This design was run with a modified .lib file in place of the original IHP SG13G2 PDK's. Gate delays, capacitances and power were changed (see the excerpt below), so these are not the results of the original IHP SG13G2. The PDK's .lef, .gds and wire RC files are unchanged.

## config.mk

```make
export PLATFORM = ihp-sg13g2
export DESIGN_NAME = elastic_delay_line
export DESIGN_NICKNAME = d
export VERILOG_FILES = /design/src/rtl/elastic_delay_line.sv
export SDC_FILE = /design/constraint.sdc
export NUM_CORES = 1
export LEC_CHECK = 0
export BUFFER_PORTS_ARGS = -buffer_cell sg13g2_buf_2
export CAP_MARGIN = 20
export CORE_MARGIN = 20
export CORE_UTILIZATION = 30
export CTS_BUF_LIST = sg13g2_buf_4
export DETAILED_ROUTE_END_ITERATION = 6
export GPL_ROUTABILITY_DRIVEN = 0
export LIB_FILES = /design/modified/sg13g2_stdcell_typ_1p20V_25C.lib
export PLACE_DENSITY = 0.44
export SLEW_MARGIN = 20
export SYNTH_ARGS = -nofsm -noshare
export SYNTH_HDL_FRONTEND = slang
export SYNTH_SLANG_ARGS = --single-unit
```

## constraint.sdc

```tcl
create_clock -name clock -period 0.92 [get_ports clock]
set_input_delay 0.184 -clock clock [delete_from_list [all_inputs] [get_ports clock]]
set_output_delay 0.184 -clock clock [all_outputs]
set_load 0.02 [all_outputs]
```

## src/rtl/elastic_delay_line.sv

```systemverilog
// elastic_delay_line: DEPTH-stage WIDTH-bit register pipeline with per-stage valids,
// valid/ready handshakes on both sides, bubble collapse and synchronous flush.
module elastic_delay_line #(
  parameter int WIDTH = 8,
  parameter int DEPTH = 4
) (
  input  logic                         clock,
  input  logic                         reset_n,
  input  logic [WIDTH-1:0]             data_in,
  input  logic                         in_valid,
  output logic                         in_ready,
  output logic [WIDTH-1:0]             data_out,
  output logic                         out_valid,
  input  logic                         out_ready,
  input  logic                         flush,
  output logic [$clog2(DEPTH+1)-1:0]   count
);
  localparam int CW = $clog2(DEPTH+1);
  logic [DEPTH-1:0] r_v;
  logic [WIDTH-1:0] r_d [DEPTH];
  logic [CW-1:0]    r_count;
  logic [DEPTH-1:0] w_take;
  logic             w_acc;
  logic             w_hs;
  // A stage can take a word when the sink is ready or any stage at or after it is empty.
  always_comb begin
    w_take = '0;
    for (int i = 0; i < DEPTH; i++)
      w_take[i] = out_ready || !(&(r_v | DEPTH'((DEPTH'(1) << i) - DEPTH'(1))));
  end
  assign w_acc     = in_valid && !flush && w_take[0];
  assign w_hs      = r_v[DEPTH-1] && out_ready;
  assign in_ready  = reset_n && !flush && w_take[0];
  assign data_out  = r_d[DEPTH-1];
  assign out_valid = r_v[DEPTH-1];
  assign count     = r_count;
  // Data only loads behind a valid word, so data_out holds its last value once drained.
  always_ff @(posedge clock or negedge reset_n) begin
    if (!reset_n) begin
      r_v     <= '0;
      r_count <= '0;
      for (int i = 0; i < DEPTH; i++) r_d[i] <= '0;
    end else if (flush) begin
      r_v     <= '0;
      r_count <= '0;
    end else begin
      if (w_take[0]) begin
        r_v[0] <= w_acc;
        if (w_acc) r_d[0] <= data_in;
      end
      for (int i = 1; i < DEPTH; i++) begin
        if (w_take[i]) begin
          r_v[i] <= r_v[i-1];
          if (r_v[i-1]) r_d[i] <= r_d[i-1];
        end
      end
      r_count <= r_count + CW'(w_acc) - CW'(w_hs);
    end
  end
endmodule

```

## ihp-sg13g2_excerpts/config.mk

```make
# Some lines of ihp-sg13g2/config.mk
# The design's config.mk overrides what is set with ?=.
export DONT_USE_CELLS += \
sg13g2_lgcp_1 \
sg13g2_sighold \
sg13g2_slgcp_1 \
sg13g2_dfrbp_2
export CORE_MARGIN ?= 17.5
export PLACE_DENSITY ?= 0.65
export MIN_ROUTING_LAYER    ?= Metal2
export MAX_ROUTING_LAYER    ?= Metal5
```

## ihp-sg13g2_excerpts/tech.lef

```lef
# Some lines of ihp-sg13g2/lef/sg13g2_tech.lef
LAYER Metal2
  TYPE ROUTING ;
  DIRECTION VERTICAL ;
  PITCH 0.48 ;
  WIDTH 0.20 ;
END Metal2
LAYER Metal3
  TYPE ROUTING ;
  DIRECTION HORIZONTAL ;
  PITCH 0.42 ;
  WIDTH 0.20 ;
END Metal3
LAYER Metal4
  TYPE ROUTING ;
  DIRECTION VERTICAL ;
  PITCH 0.48 ;
  WIDTH 0.20 ;
END Metal4
LAYER Metal5
  TYPE ROUTING ;
  DIRECTION HORIZONTAL ;
  PITCH 0.42 ;
  WIDTH 0.20 ;
END Metal5
# Some lines of ihp-sg13g2/lef/sg13g2_stdcell.lef
SITE CoreSite
  CLASS CORE ;
  SIZE 0.48 BY 3.78 ;
END CoreSite
```

## ihp-sg13g2_excerpts/setRC.tcl

```tcl
# Some lines of ihp-sg13g2/setRC.tcl
# Resistance in kohm and capacitance in pF, per um of wire. Final timing uses extracted values instead.
set_layer_rc -layer Metal2 -resistance 2.53519E-03 -capacitance 1.69121E-04
set_layer_rc -layer Metal3 -resistance 1.54329E-03 -capacitance 1.82832E-04
set_layer_rc -layer Metal4 -resistance 6.31424E-04 -capacitance 1.66454E-04
set_layer_rc -layer Metal5 -resistance 6.84051E-04 -capacitance 8.57431E-05
set_wire_rc -signal -resistance 2.07259E-03 -capacitance 1.73072E-04
set_wire_rc -clock -resistance 2.48603E-03 -capacitance 1.44812E-04
```

## ihp-sg13g2_excerpts/modified/cells.lib

```liberty
/* modified .lib: these are not the original PDK's values */
/* Excerpt of the modified library that the flow read. It holds, for a selection of cell families,
   the type with the most total area after synthesis. Some cells of the worst setup path after
   layout are included. Delay tables are given for some arcs of that path, cut to the rows and
   columns near its slews and loads. Further tables are examples, with their first few index points
   only. Everything else is left out. */
/* /design/modified/sg13g2_stdcell_typ_1p20V_25C.lib (modified) */
library (sg13g2_stdcell_typ_1p20V_25C) {
  delay_model : table_lookup;
  capacitive_load_unit (1,pf);
  leakage_power_unit : "1pW";
  time_unit : "1ns";
  voltage_unit : "1V";
  nom_voltage : 1.2;
  power_lut_template (POWER_7x7ds1) {
    variable_1 : input_transition_time;
    variable_2 : total_output_net_capacitance;
  }
  lu_table_template (TIMING_DELAY_7x7ds1) {
    variable_1 : input_net_transition;
    variable_2 : total_output_net_capacitance;
  }
  power_lut_template (passive_POWER_7x1ds1) {
    variable_1 : input_transition_time;
  }
  cell (sg13g2_a21oi_1) {
    area : 9.072;
    cell_leakage_power : 185.453;
    pin (Y) {
      direction : "output";
      function : "!((A1*A2)+B1)";
      max_capacitance : 0.3;
      timing () {
        related_pin : "A1";
        timing_sense : negative_unate;
        timing_type : combinational;
        cell_rise (TIMING_DELAY_7x7ds1) {
          index_1 ("0.0186, 0.0966");
          index_2 ("0.001, 0.0234, 0.039");
          values ( \
            "0.0417501, 0.159046, 0.239175", \
            "0.0646565, 0.187934, 0.268441" \
          );
        }
      }
    }
    pin (A1) {
      direction : "input";
      capacitance : 0.00313448;
      rise_capacitance : 0.00310536;
      fall_capacitance : 0.0031636;
    }
    pin (A2) {
      direction : "input";
      capacitance : 0.00317147;
      rise_capacitance : 0.00321965;
      fall_capacitance : 0.00312329;
    }
    pin (B1) {
      direction : "input";
      capacitance : 0.00299342;
      rise_capacitance : 0.00306675;
      fall_capacitance : 0.0029201;
    }
  }
  cell (sg13g2_and2_1) {
    area : 9.072;
    cell_leakage_power : 335.768;
    pin (X) {
      direction : "output";
      function : "(A*B)";
      max_capacitance : 0.3;
      timing () {
        related_pin : "A";
        timing_sense : positive_unate;
        timing_type : combinational;
        cell_fall (TIMING_DELAY_7x7ds1) {
          index_1 ("0.0186, 0.0966, 0.174");
          index_2 ("0.001, 0.0234, 0.039");
          values ( \
            "0.0524339, 0.104437, 0.136916", \
            "0.0836419, 0.136942, 0.169552", \
            "0.103093, 0.157883, 0.190686" \
          );
        }
      }
    }
    pin (A) {
      direction : "input";
      capacitance : 0.00264426;
      rise_capacitance : 0.00264614;
      fall_capacitance : 0.00264237;
    }
    pin (B) {
      direction : "input";
      capacitance : 0.00263756;
      rise_capacitance : 0.00269308;
      fall_capacitance : 0.00258205;
    }
  }
  cell (sg13g2_buf_1) {
    area : 7.2576;
    cell_leakage_power : 182.023;
    pin (X) {
      direction : "output";
      function : "A";
      max_capacitance : 0.3;
    }
    pin (A) {
      direction : "input";
      capacitance : 0.00165227;
      rise_capacitance : 0.00167369;
      fall_capacitance : 0.00163086;
    }
  }
  cell (sg13g2_buf_2) {
    area : 9.072;
    pin (X) {
      direction : "output";
      function : "A";
      max_capacitance : 0.6;
      timing () {
        related_pin : "A";
        timing_sense : positive_unate;
        timing_type : combinational;
        cell_fall (TIMING_DELAY_7x7ds1) {
          index_1 ("0.0966, 0.174");
          index_2 ("0.001, 0.0468, 0.078");
          values ( \
            "0.091489, 0.15054, 0.18365", \
            "0.113911, 0.174753, 0.208006" \
          );
        }
      }
    }
    pin (A) {
      direction : "input";
      capacitance : 0.00191206;
      rise_capacitance : 0.00194399;
      fall_capacitance : 0.00188013;
    }
  }
  cell (sg13g2_buf_8) {
    area : 23.5872;
    pin (X) {
      direction : "output";
      function : "A";
      max_capacitance : 2.4;
      timing () {
        related_pin : "A";
        timing_sense : positive_unate;
        timing_type : combinational;
        cell_fall (TIMING_DELAY_7x7ds1) {
          index_1 ("0.0186, 0.0966, 0.174");
          index_2 ("0.001, 0.1872");
          values ( \
            "0.0592584, 0.120869", \
            "0.0941861, 0.156934", \
            "0.117441, 0.182223" \
          );
        }
      }
    }
    pin (A) {
      direction : "input";
      capacitance : 0.00625302;
      rise_capacitance : 0.00635746;
      fall_capacitance : 0.00614859;
    }
  }
  cell (sg13g2_dfrbpq_1) {
    area : 48.9888;
    cell_leakage_power : 1240.55;
    pin (Q) {
      direction : "output";
      function : "IQ";
      max_capacitance : 0.3;
      timing () {
        related_pin : "CLK";
        timing_sense : non_unate;
        timing_type : rising_edge;
        cell_rise (TIMING_DELAY_7x7ds1) {
          index_1 ("0.0186, 0.0966, 0.174");
          index_2 ("0.001, 0.0234, 0.039");
          values ( \
            "0.137555, 0.194969, 0.233087", \
            "0.170617, 0.228538, 0.266758", \
            "0.193206, 0.25102, 0.28923" \
          );
        }
      }
    }
    pin (CLK) {
      direction : "input";
      capacitance : 0.00265889;
      rise_capacitance : 0.00285058;
      fall_capacitance : 0.00243526;
      internal_power () {
        rise_power (passive_POWER_7x1ds1) {
          index_1 ("0.0186, 0.0966");
          values ( \
            "0.00684902, 0.00660951" \
          );
        }
      }
    }
    pin (D) {
      direction : "input";
      capacitance : 0.00136284;
      rise_capacitance : 0.00135315;
      fall_capacitance : 0.00137253;
    }
    pin (RESET_B) {
      direction : "input";
      capacitance : 0.00488319;
      rise_capacitance : 0.00489273;
      fall_capacitance : 0.00487524;
    }
    ff (IQ,IQN) {
      clear : "RESET_B'";
      clocked_on : "CLK";
      next_state : "D";
    }
  }
  cell (sg13g2_inv_1) {
    area : 5.4432;
    cell_leakage_power : 150.578;
    pin (Y) {
      direction : "output";
      function : "!(A)";
      max_capacitance : 0.3;
      timing () {
        related_pin : "A";
        timing_sense : negative_unate;
        timing_type : combinational;
        cell_rise (TIMING_DELAY_7x7ds1) {
          index_1 ("0.0186, 0.0966");
          index_2 ("0.001, 0.0234, 0.039");
          values ( \
            "0.0257059, 0.106121, 0.160171", \
            "0.0497917, 0.159224, 0.215427" \
          );
        }
      }
    }
    pin (A) {
      direction : "input";
      capacitance : 0.00278143;
      rise_capacitance : 0.00283162;
      fall_capacitance : 0.00273124;
    }
  }
  cell (sg13g2_mux2_1) {
    area : 18.144;
    cell_leakage_power : 492.678;
    pin (X) {
      direction : "output";
      function : "(!S*A0)+(S*A1)";
      max_capacitance : 0.3;
      timing () {
        related_pin : "A0";
        timing_sense : positive_unate;
        timing_type : combinational;
        cell_rise (TIMING_DELAY_7x7ds1) {
          index_1 ("0.0186, 0.0966, 0.174");
          index_2 ("0.001, 0.0234, 0.039");
          values ( \
            "0.0653205, 0.123709, 0.160411", \
            "0.0946831, 0.153347, 0.190128", \
            "0.114664, 0.174066, 0.210966" \
          );
        }
      }
      internal_power () {
        related_pin : "S";
        rise_power (POWER_7x7ds1) {
          index_1 ("0.0186, 0.0966, 0.174");
          index_2 ("0.001, 0.0234");
          values ( \
            "0.00726142, 0.0075659", \
            "0.00718834, 0.00747738", \
            "0.00716338, 0.00739578" \
          );
        }
      }
    }
    pin (A0) {
      direction : "input";
      capacitance : 0.00250249;
      rise_capacitance : 0.00254071;
      fall_capacitance : 0.00246427;
    }
    pin (A1) {
      direction : "input";
      capacitance : 0.00259615;
      rise_capacitance : 0.00263421;
      fall_capacitance : 0.00255809;
    }
    pin (S) {
      direction : "input";
      capacitance : 0.00454528;
      rise_capacitance : 0.00458693;
      fall_capacitance : 0.00450363;
    }
  }
  cell (sg13g2_nand3b_1) {
    area : 12.7008;
    cell_leakage_power : 290.572;
    pin (Y) {
      direction : "output";
      function : "!(!A_N*B*C)";
      max_capacitance : 0.3;
      internal_power () {
        related_pin : "C";
        rise_power (POWER_7x7ds1) {
          index_1 ("0.0186, 0.0966");
          index_2 ("0.001, 0.0234, 0.039");
          values ( \
            "0.00160544, 0.00161661, 0.00159322", \
            "0.00147123, 0.00154844, 0.00153722" \
          );
        }
      }
    }
    pin (A_N) {
      direction : "input";
      capacitance : 0.00204476;
      rise_capacitance : 0.00207232;
      fall_capacitance : 0.00201718;
    }
    pin (B) {
      direction : "input";
      capacitance : 0.00273524;
      rise_capacitance : 0.00283249;
      fall_capacitance : 0.00263799;
    }
    pin (C) {
      direction : "input";
      capacitance : 0.00275065;
      rise_capacitance : 0.00286226;
      fall_capacitance : 0.00263905;
    }
  }
  cell (sg13g2_nand4_1) {
    area : 10.8864;
    pin (Y) {
      direction : "output";
      function : "!(A*B*C*D)";
      max_capacitance : 0.3;
      timing () {
        related_pin : "A";
        timing_sense : negative_unate;
        timing_type : combinational;
        cell_fall (TIMING_DELAY_7x7ds1) {
          index_1 ("0.0186, 0.0966, 0.174");
          index_2 ("0.001, 0.0234");
          values ( \
            "0.0531422, 0.219675", \
            "0.0774539, 0.250636", \
            "0.0945838, 0.281553" \
          );
        }
      }
    }
    pin (A) {
      direction : "input";
      capacitance : 0.00264135;
      rise_capacitance : 0.00267027;
      fall_capacitance : 0.00261241;
    }
    pin (B) {
      direction : "input";
      capacitance : 0.00276951;
      rise_capacitance : 0.00285842;
      fall_capacitance : 0.00268059;
    }
    pin (C) {
      direction : "input";
      capacitance : 0.00278674;
      rise_capacitance : 0.00288735;
      fall_capacitance : 0.00268614;
    }
    pin (D) {
      direction : "input";
      capacitance : 0.00275939;
      rise_capacitance : 0.00287157;
      fall_capacitance : 0.00264723;
    }
  }
  cell (sg13g2_nor2_1) {
    area : 7.2576;
    cell_leakage_power : 155.896;
    pin (Y) {
      direction : "output";
      function : "!(A+B)";
      max_capacitance : 0.3;
    }
    pin (A) {
      direction : "input";
      capacitance : 0.00218929;
      rise_capacitance : 0.00216877;
      fall_capacitance : 0.00220981;
    }
    pin (B) {
      direction : "input";
      capacitance : 0.00210172;
      rise_capacitance : 0.00215479;
      fall_capacitance : 0.00204864;
    }
  }
  cell (sg13g2_nor2b_2) {
    area : 12.7008;
    pin (Y) {
      direction : "output";
      function : "!(A+!B_N)";
      max_capacitance : 0.6;
      timing () {
        related_pin : "B_N";
        timing_sense : positive_unate;
        timing_type : combinational;
        cell_rise (TIMING_DELAY_7x7ds1) {
          index_1 ("0.0186, 0.0966");
          index_2 ("0.001, 0.0468");
          values ( \
            "0.0762006, 0.207563", \
            "0.113086, 0.244563" \
          );
        }
      }
    }
    pin (A) {
      direction : "input";
      capacitance : 0.00408359;
      rise_capacitance : 0.00419615;
      fall_capacitance : 0.00397104;
    }
    pin (B_N) {
      direction : "input";
      capacitance : 0.00192994;
      rise_capacitance : 0.00196201;
      fall_capacitance : 0.00189786;
    }
  }
  cell (sg13g2_o21ai_1) {
    area : 9.072;
    cell_leakage_power : 327.998;
    pin (Y) {
      direction : "output";
      function : "!((A1+A2)*B1)";
      max_capacitance : 0.3;
      timing () {
        related_pin : "A1";
        timing_sense : negative_unate;
        timing_type : combinational;
        cell_rise (TIMING_DELAY_7x7ds1) {
          index_1 ("0.0186, 0.0966, 0.174");
          index_2 ("0.001, 0.0234");
          values ( \
            "0.0461206, 0.154303", \
            "0.0657903, 0.176662", \
            "0.07858, 0.195798" \
          );
        }
      }
    }
    pin (A1) {
      direction : "input";
      capacitance : 0.00306811;
      rise_capacitance : 0.0031524;
      fall_capacitance : 0.00298382;
    }
    pin (A2) {
      direction : "input";
      capacitance : 0.00303995;
      rise_capacitance : 0.00321006;
      fall_capacitance : 0.00286983;
    }
    pin (B1) {
      direction : "input";
      capacitance : 0.00292076;
      rise_capacitance : 0.00300265;
      fall_capacitance : 0.00283887;
    }
  }
  cell (sg13g2_or4_1) {
    area : 14.5152;
    cell_leakage_power : 292.897;
    pin (X) {
      direction : "output";
      function : "(A+B+C+D)";
      max_capacitance : 0.3;
      timing () {
        related_pin : "A";
        timing_sense : positive_unate;
        timing_type : combinational;
        cell_rise (TIMING_DELAY_7x7ds1) {
          index_1 ("0.0186, 0.0966");
          index_2 ("0.001, 0.0234, 0.039");
          values ( \
            "0.085113, 0.172861, 0.228534", \
            "0.139394, 0.226949, 0.282641" \
          );
        }
      }
    }
    pin (A) {
      direction : "input";
      capacitance : 0.00225143;
      rise_capacitance : 0.00226289;
      fall_capacitance : 0.00223997;
    }
    pin (B) {
      direction : "input";
      capacitance : 0.00217252;
      rise_capacitance : 0.00220306;
      fall_capacitance : 0.00214199;
    }
    pin (C) {
      direction : "input";
      capacitance : 0.00214402;
      rise_capacitance : 0.00218837;
      fall_capacitance : 0.00209968;
    }
    pin (D) {
      direction : "input";
      capacitance : 0.00207259;
      rise_capacitance : 0.00216332;
      fall_capacitance : 0.00198187;
    }
  }
  cell (sg13g2_xnor2_1) {
    area : 14.5152;
    cell_leakage_power : 342.79;
    pin (Y) {
      direction : "output";
      function : "!(A^B)";
      max_capacitance : 0.3;
      timing () {
        related_pin : "A";
        timing_sense : non_unate;
        timing_type : combinational;
        cell_rise (TIMING_DELAY_7x7ds1) {
          index_1 ("0.0186, 0.0966, 0.174");
          index_2 ("0.001, 0.0234, 0.039");
          values ( \
            "0.0369893, 0.126762, 0.187916", \
            "0.0557177, 0.148636, 0.210038", \
            "0.0673521, 0.16753, 0.229461" \
          );
        }
      }
    }
    pin (A) {
      direction : "input";
      capacitance : 0.00573423;
      rise_capacitance : 0.00576808;
      fall_capacitance : 0.00570037;
    }
    pin (B) {
      direction : "input";
      capacitance : 0.00519008;
      rise_capacitance : 0.0052118;
      fall_capacitance : 0.00516835;
    }
  }
}
```

The following results are with the modified .lib, not the original.
# ---- After elaboration in Yosys (flattened, before gate mapping)
# Cells that the tools add are included.
dict set report classes {
  n_bitwise 1
  n_mux 6
  reduce_logical 25
  addsub 2
}
# operator n
set op_table {}
lappend op_table {{$reduce_and 3->1} 5}
lappend op_table {{$reduce_bool 2->1} 4}
lappend op_table {{$logic_and 1x1->1} 5}
lappend op_table {{$logic_not 1->1} 5}
lappend op_table {{$logic_or 1x1->1} 4}
lappend op_table {{$mux 1} 4}
lappend op_table {{$mux 4} 1}
lappend op_table {{$reduce_and 4->1} 1}
lappend op_table {{$add 3x1->3} 1}
lappend op_table {{$mux 3} 1}
lappend op_table {{$sub 3x1->3} 1}
lappend op_table {{$reduce_and 2->1} 1}
lappend op_table {{$not 1->1} 1}
dict set report totals {
  ff_bits 39
  elab_cells 43
}

# ---- Depth between registers and ports, before layout
dict set report logic_depth {
  word_depth 7
  ltp_mapped 6
  mapped_depth_nobuf 4
}

# ---- Least setup slack after synthesis
# Ideal clock, no wire load.
dict set report synth_path {
  path_type {flip-flop to output port}
  from {register r_v[3]}
  to {output port in_ready}
  t_arrival_ns 0.686
  path_stages_with_launch 5
  path_buffers 1
  slack_ns 0.050
  cell_sequence {dfrbpq_1 nor2b_2 nand4_1 buf_4 and2_1}
}
dict set report synth_between {
  elab_chain_len 4
}
# element line
set synth_rtl {}
lappend synth_rtl {{from (decl)} 19} ;# logic [DEPTH-1:0] r_v;
lappend synth_rtl {{from (signal, indexed assignment)} 53} ;# r_v[i] <= r_v[i-1];
lappend synth_rtl {{$reduce_and 4->1} 29} ;# w_take[i] = out_ready || !(&(r_v | DEPTH'((DEPTH'(1) << i) - DEPTH'(1))));
lappend synth_rtl {{$logic_not 1->1} 29}
lappend synth_rtl {{$logic_or 1x1->1} 29}
lappend synth_rtl {{$logic_and 1x1->1} 33} ;# assign in_ready = reset_n && !flush && w_take[0];
lappend synth_rtl {{to (decl)} 11} ;# output logic in_ready,
# No other way between the ends.

# ---- Worst setup path in the final report
# Same ends and word-level chain as after synthesis.

# ---- Use of the excerpt's cells after synthesis
# cell_type n total_area_um2
set synth_cells_by_type {}
lappend synth_cells_by_type {dfrbpq_1 39 1910.6}
lappend synth_cells_by_type {mux2_1 32 580.6}
lappend synth_cells_by_type {nand3b_1 5 63.5}
lappend synth_cells_by_type {buf_1 8 58.1}
lappend synth_cells_by_type {a21oi_1 5 45.4}
lappend synth_cells_by_type {buf_2 5 45.4}
lappend synth_cells_by_type {nand4_1 3 32.7}
lappend synth_cells_by_type {nor2_1 4 29.0}
lappend synth_cells_by_type {and2_1 3 27.2}
lappend synth_cells_by_type {buf_8 1 23.6}
lappend synth_cells_by_type {inv_1 4 21.8}
lappend synth_cells_by_type {or4_1 1 14.5}
lappend synth_cells_by_type {xnor2_1 1 14.5}
lappend synth_cells_by_type {nor2b_2 1 12.7}
lappend synth_cells_by_type {o21ai_1 1 9.1}
lappend synth_cells_by_type {{types not in the excerpt (10)} 19 188.6}
lappend synth_cells_by_type {{all cells} 132 3077.1}

# ---- Worst setup path after layout, arc by arc
# With extracted wires. A load is pins plus wire; the timer also models wire resistance, so a delay can differ from the table's value at that load.
dict set report layout_launch {
  path_type {flip-flop to output port}
  launch_clock_arrival_ns 0.1921
}
# cell_type arc edges wire_delay_in_ns input_transition_ns fanout load_cap_pF cell_delay_ns
set layout_path_arcs {}
lappend layout_path_arcs {dfrbpq_1 {CLK to Q} {rise to rise} 0.0000 0.0379 2 0.0071 0.1614}
lappend layout_path_arcs {nor2b_2 {B_N to Y} {rise to rise} 0.0001 0.0345 2 0.0072 0.1016}
lappend layout_path_arcs {nand4_1 {A to Y} {rise to fall} 0.0001 0.0460 2 0.0063 0.1014}
lappend layout_path_arcs {buf_2 {A to X} {fall to fall} 0.0000 0.0978 2 0.0070 0.0996}
lappend layout_path_arcs {and2_1 {A to X} {fall to fall} 0.0001 0.0249 1 0.0095 0.0747}
lappend layout_path_arcs {buf_8 {A to X} {fall to fall} 0.0002 0.0366 1 0.0234 0.0747}
dict set report layout_capture {
  t_arrival_ns 0.8062
  required_ns 0.7360
  slack_ns -0.0702
}

The following results are with the modified .lib, not the original.
==> results.md <==
- Post-synthesis mux area share: 0.1887
- Top Family by Delay on Critical Path: simple AND/OR/NAND/NOR gates
- Class of the worst hold path: input port to register
- Clk Latency, worst-skew pair: 0.19 ns
- Vias in the first global route: 1179
- Port Buffers: 25
- Syn Inst Count: 132
- Syn Nets: 145
- Failing checks: negative setup slack
- Routed vias/inst: 5.876
- Place WS: -0.06062 ns
- CTS tree: done
- Relative slew slack: 0.9337
- Final WS setup: -0.07016 ns
- First-pass GRT wire length: 7.473 mm
- Slew @ Worst Pin: 0.1662 ns
- Cell row count: 26
- Starting Density: 0.3106
- Largest stage delay, worst path: 0.16 ns
- XOR/XNOR Fraction of Synth Area: 0.004717
- DR WL Metal4: 15 um
- Max Cap Viol: 0
- Die ar.: 19960 um^2
- Synth top area cells: dfrbpq_1 62%, mux2_1 19%, nand3b_1 2.1%
- Final WL: 4.742 mm
- WL/cell: 26.64 um
- Die height: 141.3 um
- Simple-gate share of the synthesized area: 0.1079
- Placed inst area: 3313 um^2
- Mapped Avg Cell Area: 23.31 um^2
- Core area: 9907 um^2
- CP arrival: 0.81 ns
- Fin. Hold Viols: 0
- WP buf/inv: 2
- Largest net degree at the start of global routing: 9
- CP max stage cell: dfrbpq_1
- Post-synth top area share: 0.6209
- Post-layout util: 0.3592
- NetSw: 0.0006777 W
- Post-DP HPWL: 3.623 mm
- TritonCTS Sinks: 39
- Layout cell share with drive strength beyond 1: 0.2528
- Clock network power share: 0.229
- Synth unique cells: 25
- Internal: 0.002394 W
- Most frequent cells in the layout: 39 x dfrbpq_1, 32 x mux2_1, 28 x buf_2
- Combinational power share: 0.152
- Num CTS Buffers: 9
- Register share of total power: 0.619
- Clock transition at the registers of the reported paths: 0.04 ns
- Clock buffer depth: 2
- Critical Path Fanout Max: 2
- Compound-Gate Fraction of Synth Area: 0.02474
- Worst setup EP type: primary output
- Leading cell type in the layout, fill and taps excluded: dfrbpq_1
- Gr ovfl total: 0
- Final net count: 192
- Antenna Nets Post-Route: 0
- Leak: 1101 nW
- DRC errors left: 0
- YS warnings: 1
- Max Slew Vio Count: 0
- Yosys reg bits: 39
- H-tree depth: 3
- CP Launch Type: register
- Sequential share of the synthesized area: 0.6209
- Pins over their fanout limit: 0
- Initial antenna violation count: 0
- Sw Ratio: 0.2206
- Metal2 wire length: 2.385 mm
- Top Ports: 26
- Leading area contributor after synthesis: dfrbpq_1
- Top_reg_cell synth: dfrbpq_1
- VDD IR max: 6.599 mV
- # setup viols final: 1
- Iter 0 DRT Violations: 34
- GRT Overall Usage: 0.03524
- Critical Path RT: 0.74 ns
- Outcome: finished with violations
- Fmax: 1010 MHz
- Metal3 WL: 2.341 mm
- WS Path Type: register to primary output
- DR vias: 1046
- Tap Cells: 0
- RSZ-0062 raised after global routing: yes
- Antenna cells: 0
- Cells along the critical path: nor2b_2, nand4_1, buf_2, and2_1, buf_8
- Drt pass-1 iters: 3
- Min Tclk post-route: 0.9902 ns
- Largest family of logic cells by synthesized area: multiplexers
- Layout Area Growth over Synthesis: 15.63%
- Clk root buf: buf_4
- Worst Skew: 0.004820 ns
- Final worst-path cycle share: 1.076
- Synth Cell Area: 3077 um^2
- Die Wd: 141.3 um
- Post-route cell area: 3558 um^2
- Power Dens Cells: 863.6 nW/um^2
## layout make-up
cell class | count | area (um^2)
multi-input combinational | 74 | 1005
clock buffer | 9 | 130.6
clock inverter | 1 | 5.443
timing repair buffer | 51 | 484.4
inverter | 4 | 21.77
fill | 632 | 6349
sequential | 39 | 1911
## cells by family (layout without fill, tap and decap cells)
group / after synthesis / count (layout)
buffers and inverters: 19 / 65
DFF: 39 / 39
AOI/OAI and AO/OA: 8 / 8
muxes: 32 / 32
xor gates and xnor gates: 1 / 1
and+or+nand+nor: 33 / 33
## power groups by stage
stage	combinational (W)	sequential (W)	clock [W]
after floorplan	0.000351	0.00187	0
after global placement	0.000469	0.00192	0
after detailed placement	0.000473	0.00193	0
after CTS	0.000478	0.00192	0.000738
after global routing	0.000511	0.00194	0.000796
final	0.000467	0.00190	0.000702
## path summary, 6_finish.rpt
path / from / end / slack [ns] / cells past startpoint
max in group asynchronous: reset_n / data_out[6]$_DFFE_PN0P_ / 0.35 / 3
min in group asynchronous: reset_n / count[2]$_DFF_PN0_ / 0.18 / 1
max: r_v[3]$_DFFE_PN0P_ / in_ready / -0.07 / 5
max reg2reg: r_v[3]$_DFFE_PN0P_ / count[0]$_DFF_PN0_ / 0.05 / 7
min: data_in[0] / r_d[24]$_DFFE_PN0P_ / 0.15 / 2
min reg2reg: data_out[1]$_DFFE_PN0P_ / data_out[1]$_DFFE_PN0P_ / 0.27 / 1
## stage by stage
stage / total power [W] / instances / setup TNS [ns] / hold slack (ns)
6_report: 0.003073 / 178 / -0.07016 / 0.1541
5_1_grt: 0.003250 / 178 / -0.1707 / 0.1347
4_1_cts: 0.003133 / 176 / -0.5342 / 0.1443
3_5_place_dp: 0.002403 / 162 / -0.6819 / 0.2617
3_3_place_gp: 0.002391 / 162 / -0.5550 / 0.2602
2_1_floorplan: 0.002222 / 132 / 0 / 0.2521
## what timing repair did
| action | CTS | global route |
|---|---|---|
| resized for setup | 2 | 7 |
| gates cloned | 0 | 0 |
| hold buffers | 0 | 0 |
| hold endpoints to repair | 0 | 0 |
| pin swaps | 1 | 0 |
| setup buffers | 4 | 2 |
| setup endpoints to repair | 9 | 22 |
## cells in the mapped netlist, drive strengths merged (3+ instances only)
library cell  number
nor2b              3
nand2b             3
nor2               5
nand3b             5
inv                4
and2               3
a21oi              5
nand4              3
nand3              4
dfrbpq            39
buf               15
mux2              32
## worst register-to-register path, stage by stage (launching register included)
cell	delay, ns
dfrbpq_1	0.16
nor2b_2	0.10
nand4_1	0.10
buf_2	0.10
buf_1	0.08
buf_8	0.08
and3_1	0.06
nor3_1	0.07
## layer usage
metal | vias up | track usage | share of wire
Metal1 | 576 | - | -
Metal3 | 4 | 0.06190 | 0.49
Metal4 | 0 | 0 | 0.0032
Metal5 | - | 0 | 0
Metal2 | 466 | 0.08118 | 0.50
## state kept, by name (all words and copies together) (netlist names)
register  count
r_d          24
data_out      8
count         3
r_v           4
Power figures use the tool's default switching activity.
